**src/rtl/mini_src_control_sequencer.sv**
```systemverilog
// Hardwired Mini SRC control unit: fetch T0-T2, opcode-class execute T3-T7,
// memory wait handshake with timeout, halt/run control.
module mini_src_control_sequencer #(
  parameter int OPCODE_W    = 5,
  parameter int STEP_W      = 4,
  parameter int MEM_TIMEOUT = 15
) (
  input  logic                Clock,
  input  logic                clear,
  input  logic                run,
  input  logic [OPCODE_W-1:0] ir_op,
  input  logic                CON_FF,
  input  logic                mem_done,
  output logic                PCout,
  output logic                Zlowout,
  output logic                Zhighout,
  output logic                MDRout,
  output logic                MARin,
  output logic                Zin,
  output logic                PCin,
  output logic                MDRin,
  output logic                IRin,
  output logic                Yin,
  output logic                LOin,
  output logic                HIin,
  output logic                IncPC,
  output logic                Read,
  output logic                Write,
  output logic                GRA,
  output logic                GRB,
  output logic                GRC,
  output logic                Rin,
  output logic                Rout,
  output logic                BAout,
  output logic                Cout,
  output logic [OPCODE_W-1:0] alu_op,
  output logic                halted,
  output logic                mem_err,
  output logic [STEP_W-1:0]   step
);

  localparam int CNT_W = $clog2(MEM_TIMEOUT + 1);
  localparam logic [OPCODE_W-1:0] OP_ADD = OPCODE_W'(3);

  // State encoding doubles as the step debug value.
  typedef enum logic [3:0] {
    S_T0 = 4'd0, S_T1 = 4'd1, S_T2 = 4'd2, S_T3 = 4'd3,
    S_T4 = 4'd4, S_T5 = 4'd5, S_T6 = 4'd6, S_T7 = 4'd7,
    S_IDLE = 4'd14, S_HALT = 4'd15
  } state_t;

  typedef enum logic [3:0] {
    C_LD, C_LDI, C_ST, C_RALU, C_IALU, C_MD, C_BRX, C_JR, C_JAL, C_HALT, C_NOP
  } cls_t;

  typedef struct packed {
    logic PCout, Zlowout, Zhighout, MDRout, MARin, Zin, PCin, MDRin, IRin, Yin, LOin;
    logic HIin, IncPC, Read, Write, GRA, GRB, GRC, Rin, Rout, BAout, Cout;
  } ctrl_t;

  function automatic cls_t decode(input logic [OPCODE_W-1:0] op);
    cls_t c;
    if (op == OPCODE_W'(0))                              c = C_LD;
    else if (op == OPCODE_W'(1))                         c = C_LDI;
    else if (op == OPCODE_W'(2))                         c = C_ST;
    else if (op >= OPCODE_W'(3)  && op <= OPCODE_W'(11)) c = C_RALU;
    else if (op >= OPCODE_W'(12) && op <= OPCODE_W'(14)) c = C_IALU;
    else if (op == OPCODE_W'(15) || op == OPCODE_W'(16)) c = C_MD;
    else if (op == OPCODE_W'(19))                        c = C_BRX;
    else if (op == OPCODE_W'(20))                        c = C_JR;
    else if (op == OPCODE_W'(21))                        c = C_JAL;
    else if (op == OPCODE_W'(27))                        c = C_HALT;
    else                                                 c = C_NOP;
    return c;
  endfunction

  state_t              state, nxt;
  logic [OPCODE_W-1:0] op_q;
  logic [CNT_W-1:0]    wait_cnt;
  logic                err_q, err_set, last, wait_step;
  cls_t                cls;
  ctrl_t               c;
  logic [OPCODE_W-1:0] alu_n;

  // IR is only guaranteed from T3; latch it there so later steps see a stable class.
  assign cls = (state == S_T3) ? decode(ir_op) : decode(op_q);

  always_ff @(posedge Clock) begin
    if (clear) begin
      state    <= S_IDLE;
      op_q     <= '0;
      wait_cnt <= '0;
      err_q    <= 1'b0;
    end else begin
      state    <= nxt;
      if (state == S_T3) op_q <= ir_op;
      wait_cnt <= (wait_step && !mem_done) ? wait_cnt + 1'b1 : '0;
      if (err_set) err_q <= 1'b1;
    end
  end

  always_comb begin
    c         = '0;
    alu_n     = '0;
    last      = 1'b0;
    wait_step = 1'b0;
    case (state)
      S_T0: begin c.PCout = 1'b1; c.MARin = 1'b1; c.IncPC = 1'b1; c.Zin = 1'b1; end
      S_T1: begin
        c.Zlowout = 1'b1; c.PCin = 1'b1; c.Read = 1'b1; c.MDRin = 1'b1;
        wait_step = 1'b1;
      end
      S_T2: begin c.MDRout = 1'b1; c.IRin = 1'b1; end
      S_T3: case (cls)
        C_LD, C_LDI, C_ST: begin c.GRB = 1'b1; c.BAout = 1'b1; c.Yin = 1'b1; end
        C_RALU, C_IALU:    begin c.GRB = 1'b1; c.Rout = 1'b1; c.Yin = 1'b1; end
        C_MD:              begin c.GRA = 1'b1; c.Rout = 1'b1; c.Yin = 1'b1; end
        C_BRX:             begin c.GRA = 1'b1; c.Rout = 1'b1; end
        C_JR:              begin c.GRA = 1'b1; c.Rout = 1'b1; c.PCin = 1'b1; last = 1'b1; end
        C_JAL:             begin c.PCout = 1'b1; c.Rin = 1'b1; end  // R15 via all GR selects low
        C_HALT:            ;
        default:           last = 1'b1;
      endcase
      S_T4: case (cls)
        C_LD, C_LDI, C_ST: begin c.Cout = 1'b1; c.Zin = 1'b1; alu_n = OP_ADD; end
        C_RALU:  begin c.GRC = 1'b1; c.Rout = 1'b1; c.Zin = 1'b1; alu_n = op_q; end
        C_IALU:  begin c.Cout = 1'b1; c.Zin = 1'b1; alu_n = op_q; end
        C_MD:    begin c.GRB = 1'b1; c.Rout = 1'b1; c.Zin = 1'b1; alu_n = op_q; end
        C_BRX:   begin c.PCout = 1'b1; c.Yin = 1'b1; end
        C_JAL:   begin c.GRA = 1'b1; c.Rout = 1'b1; c.PCin = 1'b1; last = 1'b1; end
        default: last = 1'b1;
      endcase
      S_T5: case (cls)
        C_LD, C_ST:             begin c.Zlowout = 1'b1; c.MARin = 1'b1; end
        C_LDI, C_RALU, C_IALU: begin
          c.Zlowout = 1'b1; c.GRA = 1'b1; c.Rin = 1'b1; last = 1'b1;
        end
        C_MD:    begin c.Zlowout = 1'b1; c.LOin = 1'b1; end
        C_BRX:   begin c.Cout = 1'b1; c.Zin = 1'b1; alu_n = OP_ADD; end
        default: last = 1'b1;
      endcase
      S_T6: case (cls)
        C_LD:    begin c.Read = 1'b1; c.MDRin = 1'b1; wait_step = 1'b1; end
        C_ST:    begin c.GRA = 1'b1; c.Rout = 1'b1; c.MDRin = 1'b1; end
        C_MD:    begin c.Zhighout = 1'b1; c.HIin = 1'b1; last = 1'b1; end
        C_BRX:   begin c.Zlowout = CON_FF; c.PCin = CON_FF; last = 1'b1; end
        default: last = 1'b1;
      endcase
      S_T7: case (cls)
        C_LD:    begin c.MDRout = 1'b1; c.GRA = 1'b1; c.Rin = 1'b1; last = 1'b1; end
        C_ST:    begin c.Write = 1'b1; wait_step = 1'b1; last = 1'b1; end
        default: last = 1'b1;
      endcase
      default: ;
    endcase
  end

  always_comb begin
    nxt     = state;
    err_set = 1'b0;
    case (state)
      S_IDLE: if (run) nxt = S_T0;
      S_HALT: nxt = S_HALT;
      default: begin
        if (state == S_T3 && cls == C_HALT) begin
          nxt = S_HALT;
        end else if (wait_step && !mem_done) begin
          // Stalled cycle: hold unless this one exhausts the wait budget.
          if (wait_cnt == CNT_W'(MEM_TIMEOUT - 1)) begin
            nxt     = S_HALT;
            err_set = 1'b1;
          end
        end else if (last) begin
          nxt = run ? S_T0 : S_IDLE;
        end else begin
          nxt = state_t'(state + 4'd1);
        end
      end
    endcase
  end

  assign PCout    = c.PCout;
  assign Zlowout  = c.Zlowout;
  assign Zhighout = c.Zhighout;
  assign MDRout   = c.MDRout;
  assign MARin    = c.MARin;
  assign Zin      = c.Zin;
  assign PCin     = c.PCin;
  assign MDRin    = c.MDRin;
  assign IRin     = c.IRin;
  assign Yin      = c.Yin;
  assign LOin     = c.LOin;
  assign HIin     = c.HIin;
  assign IncPC    = c.IncPC;
  assign Read     = c.Read;
  assign Write    = c.Write;
  assign GRA      = c.GRA;
  assign GRB      = c.GRB;
  assign GRC      = c.GRC;
  assign Rin      = c.Rin;
  assign Rout     = c.Rout;
  assign BAout    = c.BAout;
  assign Cout     = c.Cout;
  assign alu_op   = alu_n;
  assign halted   = (state == S_HALT);
  assign mem_err  = err_q;
  assign step     = STEP_W'(state);

endmodule

```
**config.mk**
```make
export PLATFORM = asap7
export DESIGN_NAME = mini_src_control_sequencer
export DESIGN_NICKNAME = d
export VERILOG_FILES = /design/src/rtl/mini_src_control_sequencer.sv
export SDC_FILE = /design/constraint.sdc
export NUM_CORES = 1
export LEC_CHECK = 0
export BUFFER_PORTS_ARGS = -buffer_cell BUFx2_ASAP7_75t_R
export CAP_MARGIN = 40
export CORE_MARGIN = 2.5
export CORE_UTILIZATION = 50
export CORNER = BC
export CTS_CLUSTER_SIZE = 20
export DETAILED_ROUTE_END_ITERATION = 8
export MAX_ROUTING_LAYER = M5
export PLACE_DENSITY = 0.71
export REMOVE_ABC_BUFFERS = 1
export SLEW_MARGIN = 5
export SYNTH_ARGS = -nofsm -noshare
export SYNTH_HDL_FRONTEND = slang
export SYNTH_SLANG_ARGS = --single-unit
```
**constraint.sdc**
```tcl
# times in ps, capacitances in fF
create_clock -name Clock -period 873 [get_ports Clock]
set_input_delay 43.65 -clock Clock [delete_from_list [all_inputs] [get_ports Clock]]
set_output_delay 43.65 -clock Clock [all_outputs]
set_load 5 [all_outputs]
```
==> results.toml, run 1 <==
[status]
status = "complete, no violations"

[worst_setup_path]
start_kind = "flop"
rr_worst_depth = 9
cp_slowest_cell = "DFFHQNx1"
critPathMaxFanout = 19
crit_path_cell_trace = "NOR2x2, AND3x1, OA211x2, AO22x1, AND2x2, AND2x2, AO33x2, OR3x1, BUFx2"
reg2reg_slack_ps = 501
arrival_ps = 386
critPathCaptureType = "output port"
path_buf_inv = 1
cp_common_cell = "AND2x2"
r2r-end = "step[3]"
r2r-start = "step[0]"
criticalPathCategory = "flop to output port"
max_stage_delay_ps = 60
path_delay_family = "simple AND/OR/NAND/NOR gates"
required_ps = 829

[drt]
drt-wirelength-per-cell_um = 1.95
first_pass_iters = 3
vias_per_cell = 7.07
antenna_left = 0
dr_total_vias = 2136
drt-total-wl_um = 589
drc = 0
drt-initial-drc-count = 83

[worst_hold_path]
whs_endpoint = "step[0]"
holdPathStages = 2
worstHoldStart = "clear"
hp-class = "input pin to flop"

[clock_network]
clkSinkCount = 14
insertion_delay_ps = 32
clock-root-buffer = "BUFx2"
cts_buffers = 3
cts.repair.resized = 0
cts_max_path_buffers = 2
holdBufCountCts = 0
cts_tree = "done"
clk_pin_slew_worst_paths_ps = 20
cts_setup_buffers = 0
h-tree-depth = 1

[floorplan]
die_w_um = 12.0
coreArea_um2 = 47.0
io_pins = 43
initial_utilization = 0.523
dieHeight_um = 12.0
rows = 25
dieArea_um2 = 144

[sta]
setup_tns_ps = 0
min_period_ps = 430
finalCritPeriodShare = 0.492
finalSetupViolCount = 0
rsz0062_at_grt = "no"
slew_headroom = 0.658
tightest_slew_ps = 109
clock.fmax_mhz = 2330
drv_slew = 0
clock-skew-final_ps = 2.41
hold_viol_final = 0

[cells_and_area]
postLayoutCoreUtil = 0.596
nets = 263
diodes = 0
drive_above_1_share = 0.405
multi_input_area_um2 = 17.9
area_growth_pct = 14.1
register_area_um2 = 4.08
fillers = 284

[global_route]
grtUsagem4 = 0.0181
grt_pass1_wl_um = 919
grt_pass1_vias = 1896
top_usage_layer = "M2"
use_m2 = 0.103
globalRouteTotalUtil = 0.0603
overflow = 0
grt_max_degree = 20
use_m3 = 0.0915

[placement]
port_buffers = 42
gp_congestion = 0.608
dp_hpwl_um = 478

[pwr]
power_density_nw_per_um2 = 5020
p_int_mw = 0.0742
p_leak_nw = 19.3
swShare = 0.473
p_clk_frac = 0.110
p_seq_frac = 0.278
peakVddDrop_v = 0.00131
power_switching_mw = 0.0666
comb_power_share = 0.612

[synth]
syn_area_um2 = 24.6
synth_largest_area_cell = "DFFHQNx1"
synth_top_area_frac = 0.166
ys_warn_count = 1
synth.avg_cell_area_um2 = 0.111
synth_cells = 221
synthTopCellsByArea = "DFFHQNx1 17%, AO21x1 7.1%, OA211x2 6.2%"
ys_types = 41
postSynthRegisterBits = 14
yosysSeqAreaShare = 0.166

[flow_run]
cap_viol_max_count = 0
cell usage after synthesis:
cell type and instances:
AND4x1 4, DFFHQNx1 14, AOI211x1 1, OR3x1 13, BUFx3 1, OR2x2 6
AND2x2 14, OR4x1 2, AO22x2 1, AOI221x1 1, AO21x1 20, BUFx6f 4
XNOR2x2 1, AND3x4 1, NOR2x2 1, OA211x2 13, AO221x1 2, AOI22x1 2
INVx2 2, OAI21x1 8, XOR2x2 4, OA21x2 3, INVx1 25, AND3x1 15
OR4x2 1, OA31x2 1, OA33x2 1, AND5x2 1, AO32x1 7, AO22x1 1
OA22x2 1, NAND3x1 1, AO33x2 3, NOR3x1 2, AOI21x1 6, OAI22x1 1
NOR2x1 10, AND5x1 1, BUFx2 10, AO31x2 2, NAND2x1 14
power groups by stage:
stage	combinational, mW	clock [mW]	sequential, mW
2_1_floorplan	0.0712	0	0.0390
3_3_place_gp	0.0866	0	0.0402
3_5_place_dp	0.0865	0	0.0403
4_1_cts	0.0867	0.0156	0.0392
5_1_grt	0.0900	0.0164	0.0397
6_report	0.0862	0.0155	0.0392
through the flow:
stage	instances	power (mW)	worst slack [ps]	hold slack, ps	area [µm²]
floorplan	206	0.110	519	40.3	23.2
global placement	298	0.127	488	46.5	27.7
detailed placement	298	0.127	484	46.9	27.7
CTS	302	0.141	447	17.5	28.0
global route	302	0.146	433	17.2	28.0
finish	302	0.141	443	17.5	28.0
state kept, by name (all words and copies together), names as in the netlist:
register / count
step: 4
wait_cnt: 4
op_q: 5
mem_err: 1
kinds of logic (layout without fill, tap and decap cells):
| group | Yosys count | in the layout | share of synthesized area |
|---|---|---|---|
| AO/OA/AOI/OAI | 74 | 74 | 0.359 |
| XOR/XNOR | 5 | 5 | 0.0326 |
| buffers and inverters | 42 | 73 | 0.106 |
| AND/OR/NAND/NOR | 86 | 86 | 0.336 |
| flip-flops | 14 | 14 | 0.166 |
cells in the final DEF, fill, tap and decap left out, types with 2 or more instances in the layout:
| cell type | synthesis | final |
|---|---|---|
| BUFx2 | 10 | 45 |
| INVx1 | 25 | 25 |
| AO21x1 | 20 | 20 |
| AND3x1 | 15 | 15 |
| AND2x2 | 14 | 14 |
| NAND2x1 | 14 | 14 |
| DFFHQNx1 | 14 | 14 |
| OR3x1 | 13 | 13 |
| OA211x2 | 13 | 13 |
| NOR2x1 | 10 | 10 |
| OAI21x1 | 8 | 8 |
| AO32x1 | 7 | 7 |
| OR2x2 | 6 | 6 |
| AOI21x1 | 6 | 6 |
| XOR2x2 | 4 | 4 |
| AND4x1 | 4 | 4 |
| AO33x2 | 3 | 3 |
| OA21x2 | 3 | 3 |
| INVx2 | 2 | 2 |
| OR4x1 | 2 | 2 |
| NOR3x1 | 2 | 2 |
| AOI22x1 | 2 | 2 |
| AO221x1 | 2 | 2 |
| AO31x2 | 2 | 2 |
layout make-up:
type | count | share of cell area
clock buffers | 4 | 0.0120
inverters | 27 | 0.0432
multi-input cells | 165 | 0.638
flip-flops and latches | 14 | 0.146
well taps | 50 | 0.0520
repair buffers | 42 | 0.109
worst reg2reg max path, stage by stage, from the launching register on:
cell	delay, ps
DFFHQNx1	60
NOR2x2	22
AND3x1	51
OA211x2	60
AO22x1	41
OA211x2	43
OR3x1	25
AND3x1	22
OA211x2	28
OAI21x1	10
how the worst max path moves through the flow:
stage	to	start	cells past startpoint	slack [ps]
6_report	PCin	step[0]	9	443
5_1_grt	PCin	step[0]	9	433
4_1_cts	PCin	step[0]	9	447
3_5_place_dp	PCin	step[0]	9	484
3_3_place_gp	PCin	step[0]	9	488
2_1_floorplan	PCin	step[0]	8	519
metal layers:
metal | vias up | wire length, µm | part of all wire
M1 | 863 | - | -
M2 | 1136 | 230 | 0.39
M3 | 113 | 282 | 0.48
M4 | 24 | 56 | 0.095
M5 | 0 | 19 | 0.032
M6 | 0 | 0 | 0
M7 | - | 0 | 0
(Power assumes the default switching activity.)
==> inputs of run 2 (changes only) <==
- PLACE_DENSITY: 0.71 -> 0.74
- clock period: 873 -> 380 ps (I/O delays scaled with it)
==> results.toml, run 2 (synthesized netlist as in run 1, its figures left out) <==
[floorplan]
initial_utilization = 0.523
dieHeight_um = 12.0
dieArea_um2 = 144
die_w_um = 12.0
coreArea_um2 = 47.0
io_pins = 43
rows = 25

[worst_setup_path]
reg2reg_slack_ps = 44
start_kind = "flop"
path_buf_inv = 1
arrival_ps = 351
critPathMaxFanout = 12
criticalPathCategory = "flop to output port"
critPathCaptureType = "output port"
max_stage_delay_ps = 61
path_delay_family = "simple AND/OR/NAND/NOR gates"
cp_common_cell = "AND2x2"
cp_slowest_cell = "DFFHQNx1"
required_ps = 361
worst-path-stages = 9
rr_worst_depth = 9
crit_path_cell_trace = "NOR2x2, AND3x1, OA211x2, AO22x1, AND2x2, AND2x2, AO33x2, OR3x1, BUFx2"

[drt]
drc = 0
first_pass_iters = 4
wl_m3_um = 297
drt-initial-drc-count = 84
antenna_left = 0
drt-total-wl_um = 588
dr_total_vias = 2157
vias_per_cell = 7.05
wl_m4_um = 53
wl_m2_um = 216
drt-wirelength-per-cell_um = 1.92

[worst_hold_path]
holdPathStages = 3
hp-class = "input pin to flop"

[clock_network]
clk_pin_slew_worst_paths_ps = 20
h-tree-depth = 1
cts_max_path_buffers = 2
clock-root-buffer = "BUFx2"
clkSinkCount = 14
cts_setup_buffers = 0
insertion_delay_ps = 32
cts_tree = "done"
cts_buffers = 3

[sta]
clock.fmax_mhz = 2700
setup_tns_ps = 0
clock-skew-final_ps = 2.81
min_period_ps = 370
hold_viol_final = 0
tightest_slew_ps = 69.1
drv_slew = 0
slew_headroom = 0.784
finalCritPeriodShare = 0.974
hold_ws_ps = 3.81
finalSetupViolCount = 0
rsz0062_at_grt = "no"

[cells_and_area]
diodes = 0
drive_above_1_share = 0.414
instances_no_fill = 306
final_common_cell = "BUFx2"
nets = 267
largest_register_ffs = 5
mostFrequentLayoutCells = "46 x BUFx2, 25 x INVx1, 20 x AO21x1"
area_growth_pct = 15.4
top_register = "op_q"

[global_route]
grt_max_degree = 14
grt_pass1_wl_um = 925
grt_pass1_vias = 1944
overflow = 0
globalRouteTotalUtil = 0.0612

[pwr]
p_leak_nw = 19.6
swShare = 0.472
p_seq_frac = 0.256
peakVddDrop_v = 0.00215
power_switching_mw = 0.155
p_clk_frac = 0.109
power_density_nw_per_um2 = 11600
comb_power_share = 0.635
p_int_mw = 0.174

[placement]
dp_hpwl_um = 487
port_buffers = 42
gp_congestion = 0.634
placed_cells = 301

[flow_run]
cap_viol_max_count = 0

[status]
status = "complete, no violations"
## run 2: repair_timing
| item | in CTS | in global routing |
|---|---|---|
| hold buffers | 1 | 0 |
| gates resized for setup | 0 | 0 |
| endpoints found under the hold margin | 1 | 0 |
## run 2: final timing paths
path / from / to
setup / recovery: step[0] / PCin
hold / removal: clear / step[0]
setup reg to reg: step[0] / step[2]
hold reg to reg: mem_err / mem_err
## run 2: through the flow
stage / power (mW) / cell area, µm² / utilization / setup WS, ps
after global routing: 0.341 / 28.4 / 0.603 / 0.791
after detailed placement: 0.296 / 28.0 / 0.595 / 42.8
after CTS: 0.330 / 28.4 / 0.603 / 14.0
after floorplan: 0.253 / 23.2 / - / 32.7
after global placement: 0.296 / 28.0 / 0.595 / 47.9
final: 0.329 / 28.4 / 0.603 / 9.74
## run 2: cell type report
class / instances / area (µm²)
clock buffer: 4 / 0.335
inverter: 27 / 1.21
fill: 280 / 18.6
tap: 50 / 1.46
sequential: 14 / 4.08
multi-input combinational: 165 / 17.9
timing repair buffer: 46 / 3.40
## run 2: layer usage
layer,up-vias,share of wire,GRT usage
M5,0,0.036,0.0113
M6,0,0,-
M3,146,0.51,0.102
M4,29,0.090,0.0157
M2,1111,0.37,0.0971
M1,871,-,-
M7,-,0,-
## run 2: power groups by stage
stage / combinational (mW) / sequential, mW / clock, mW
floorplan: 0.164 / 0.0897 / 0
global placement: 0.210 / 0.0863 / 0
detailed placement: 0.209 / 0.0866 / 0
CTS: 0.210 / 0.0843 / 0.0361
global route: 0.218 / 0.0849 / 0.0379
finish: 0.209 / 0.0844 / 0.0357
## run 2: tightest hold or removal path: cells and delay by family
family	cells	cell delay, ps
AOI/OAI and AO/OA	1	8
buffers and inverters	2	22
==> inputs of run 3 (changes only) <==
- CELL_PAD_IN_SITES_DETAIL_PLACEMENT: not set -> 2
- CELL_PAD_IN_SITES_GLOBAL_PLACEMENT: not set -> 2
- CORE_UTILIZATION: 50 -> 30
- CTS_CLUSTER_SIZE: 20 -> not set
- PLACE_DENSITY: 0.74 -> 0.73
==> results.toml, run 3 (synthesized netlist as in run 1, its figures left out) <==
[sta]
setup_ws_ps = 19.8
clock-skew-final_ps = 1.92
tightest_slew_ps = 67.0
setup_tns_ps = 0
clock.fmax_mhz = 2780
hold_viol_final = 0
slew_headroom = 0.791
finalCritPeriodShare = 0.948
hold_ws_ps = 5.40
rsz0062_at_grt = "no"
finalSetupViolCount = 0
drv_slew = 0
min_period_ps = 360

[drt]
drt-wirelength-per-cell_um = 2.28
drt-total-wl_um = 728
dr_total_vias = 2182
drc = 0
vias_per_cell = 6.82
antenna_left = 0
drt-initial-drc-count = 48
first_pass_iters = 2

[floorplan]
coreArea_um2 = 77.4
rows = 32
die_w_um = 14.1
initial_utilization = 0.317
dieArea_um2 = 197
dieHeight_um = 14.1
io_pins = 43

[clock_network]
cts_tree = "done"
clock-root-buffer = "BUFx2"
clk_pin_slew_worst_paths_ps = 19
cts.repair.resized = 0
h-tree-depth = 1
clkSinkCount = 14
cts_max_path_buffers = 2
cts_setup_buffers = 0
cts_buffers = 3
insertion_delay_ps = 31

[pwr]
p_leak_nw = 19.8
p_clk_frac = 0.088
p_seq_frac = 0.253
power_switching_mw = 0.158
power_density_nw_per_um2 = 11300
p_int_mw = 0.168
comb_power_share = 0.659
peakVddDrop_v = 0.00303
power.total_mw = 0.326
swShare = 0.484

[global_route]
grt_pass1_wl_mm = 1.12
grt_max_degree = 19
overflow = 0
grt_pass1_vias = 2139
globalRouteTotalUtil = 0.0565

[worst_setup_path]
criticalPathCategory = "flop to output port"
start_kind = "flop"
critPathMaxFanout = 12
critPathCaptureType = "output port"
required_ps = 361
rr_worst_depth = 8
arrival_ps = 341

[cells_and_area]
top_register = "op_q"
diodes = 0
largest_register_ffs = 5
drive_above_1_share = 0.414
nets = 268
final_common_cell = "BUFx2"
mostFrequentLayoutCells = "46 x BUFx2, 25 x INVx1, 20 x AO21x1"
area_growth_pct = 17.2
instances_no_fill = 320

[status]
status = "complete, no violations"

[worst_hold_path]
hp-class = "input pin to flop"
holdPathStages = 3

[placement]
gp_congestion = 0.616
placed_cells = 316
dp_hpwl_um = 603
port_buffers = 42
pre_cts_slack_ps = 56.4

[flow_run]
cap_viol_max_count = 0
-- run 3: through the flow --
| stage | utilization | area, µm² |
|---|---|---|
| final | 0.372 | 28.8 |
| after floorplan | - | 23.2 |
| after detailed placement | 0.368 | 28.5 |
| after global placement | 0.368 | 28.5 |
| after global routing | 0.372 | 28.8 |
| after CTS | 0.372 | 28.8 |
-- run 3: final timing paths --
path	start	slack, ps	endpoint
hold reg to reg	mem_err	47	mem_err
hold / removal	clear	5	step[0]
setup / recovery	step[0]	20	PCin
setup reg to reg	step[0]	54	step[3]
-- run 3: power by group through the flow --
stage | combinational [mW] | clock (mW) | sequential [mW]
6_report | 0.215 | 0.0287 | 0.0824
3_3_place_gp | 0.216 | 0 | 0.0845
4_1_cts | 0.217 | 0.0299 | 0.0824
3_5_place_dp | 0.216 | 0 | 0.0847
2_1_floorplan | 0.164 | 0 | 0.0897
5_1_grt | 0.225 | 0.0316 | 0.0830
-- run 3: timing repair --
item | 4_1_cts | 5_1_grt
hold endpoints to repair | 1 | 0
setup endpoints to repair | 0 | 0
hold buffers | 1 | 0
-- run 3: area by class of cell --
type | count | area, µm²
Clock buffer | 3 | 0.219
Fill cell | 534 | 48.6
Inverter | 27 | 1.21
Multi-Input combinational cell | 165 | 17.9
Sequential cell | 14 | 4.08
Tap cell | 64 | 1.87
Timing Repair Buffer | 47 | 3.54
-- run 3: metal layers --
| metal | vias up | global-route usage | wire (µm) |
|---|---|---|---|
| M7 | - | - | 0 |
| M6 | 0 | - | 0 |
| M5 | 0 | 0.0123 | 27 |
| M4 | 27 | 0.0185 | 60 |
| M3 | 90 | 0.0879 | 357 |
| M2 | 1193 | 0.0916 | 283 |
| M1 | 872 | - | - |
-- run 3: critical path, stage by stage, from the launching register on --
cell and delay (ps):
DFFHQNx1 59, OR4x1 46, OA211x2 39, AO22x1 42, AND2x2 28, AND2x2 20
AO33x2 32, OR3x1 20, BUFx2 19
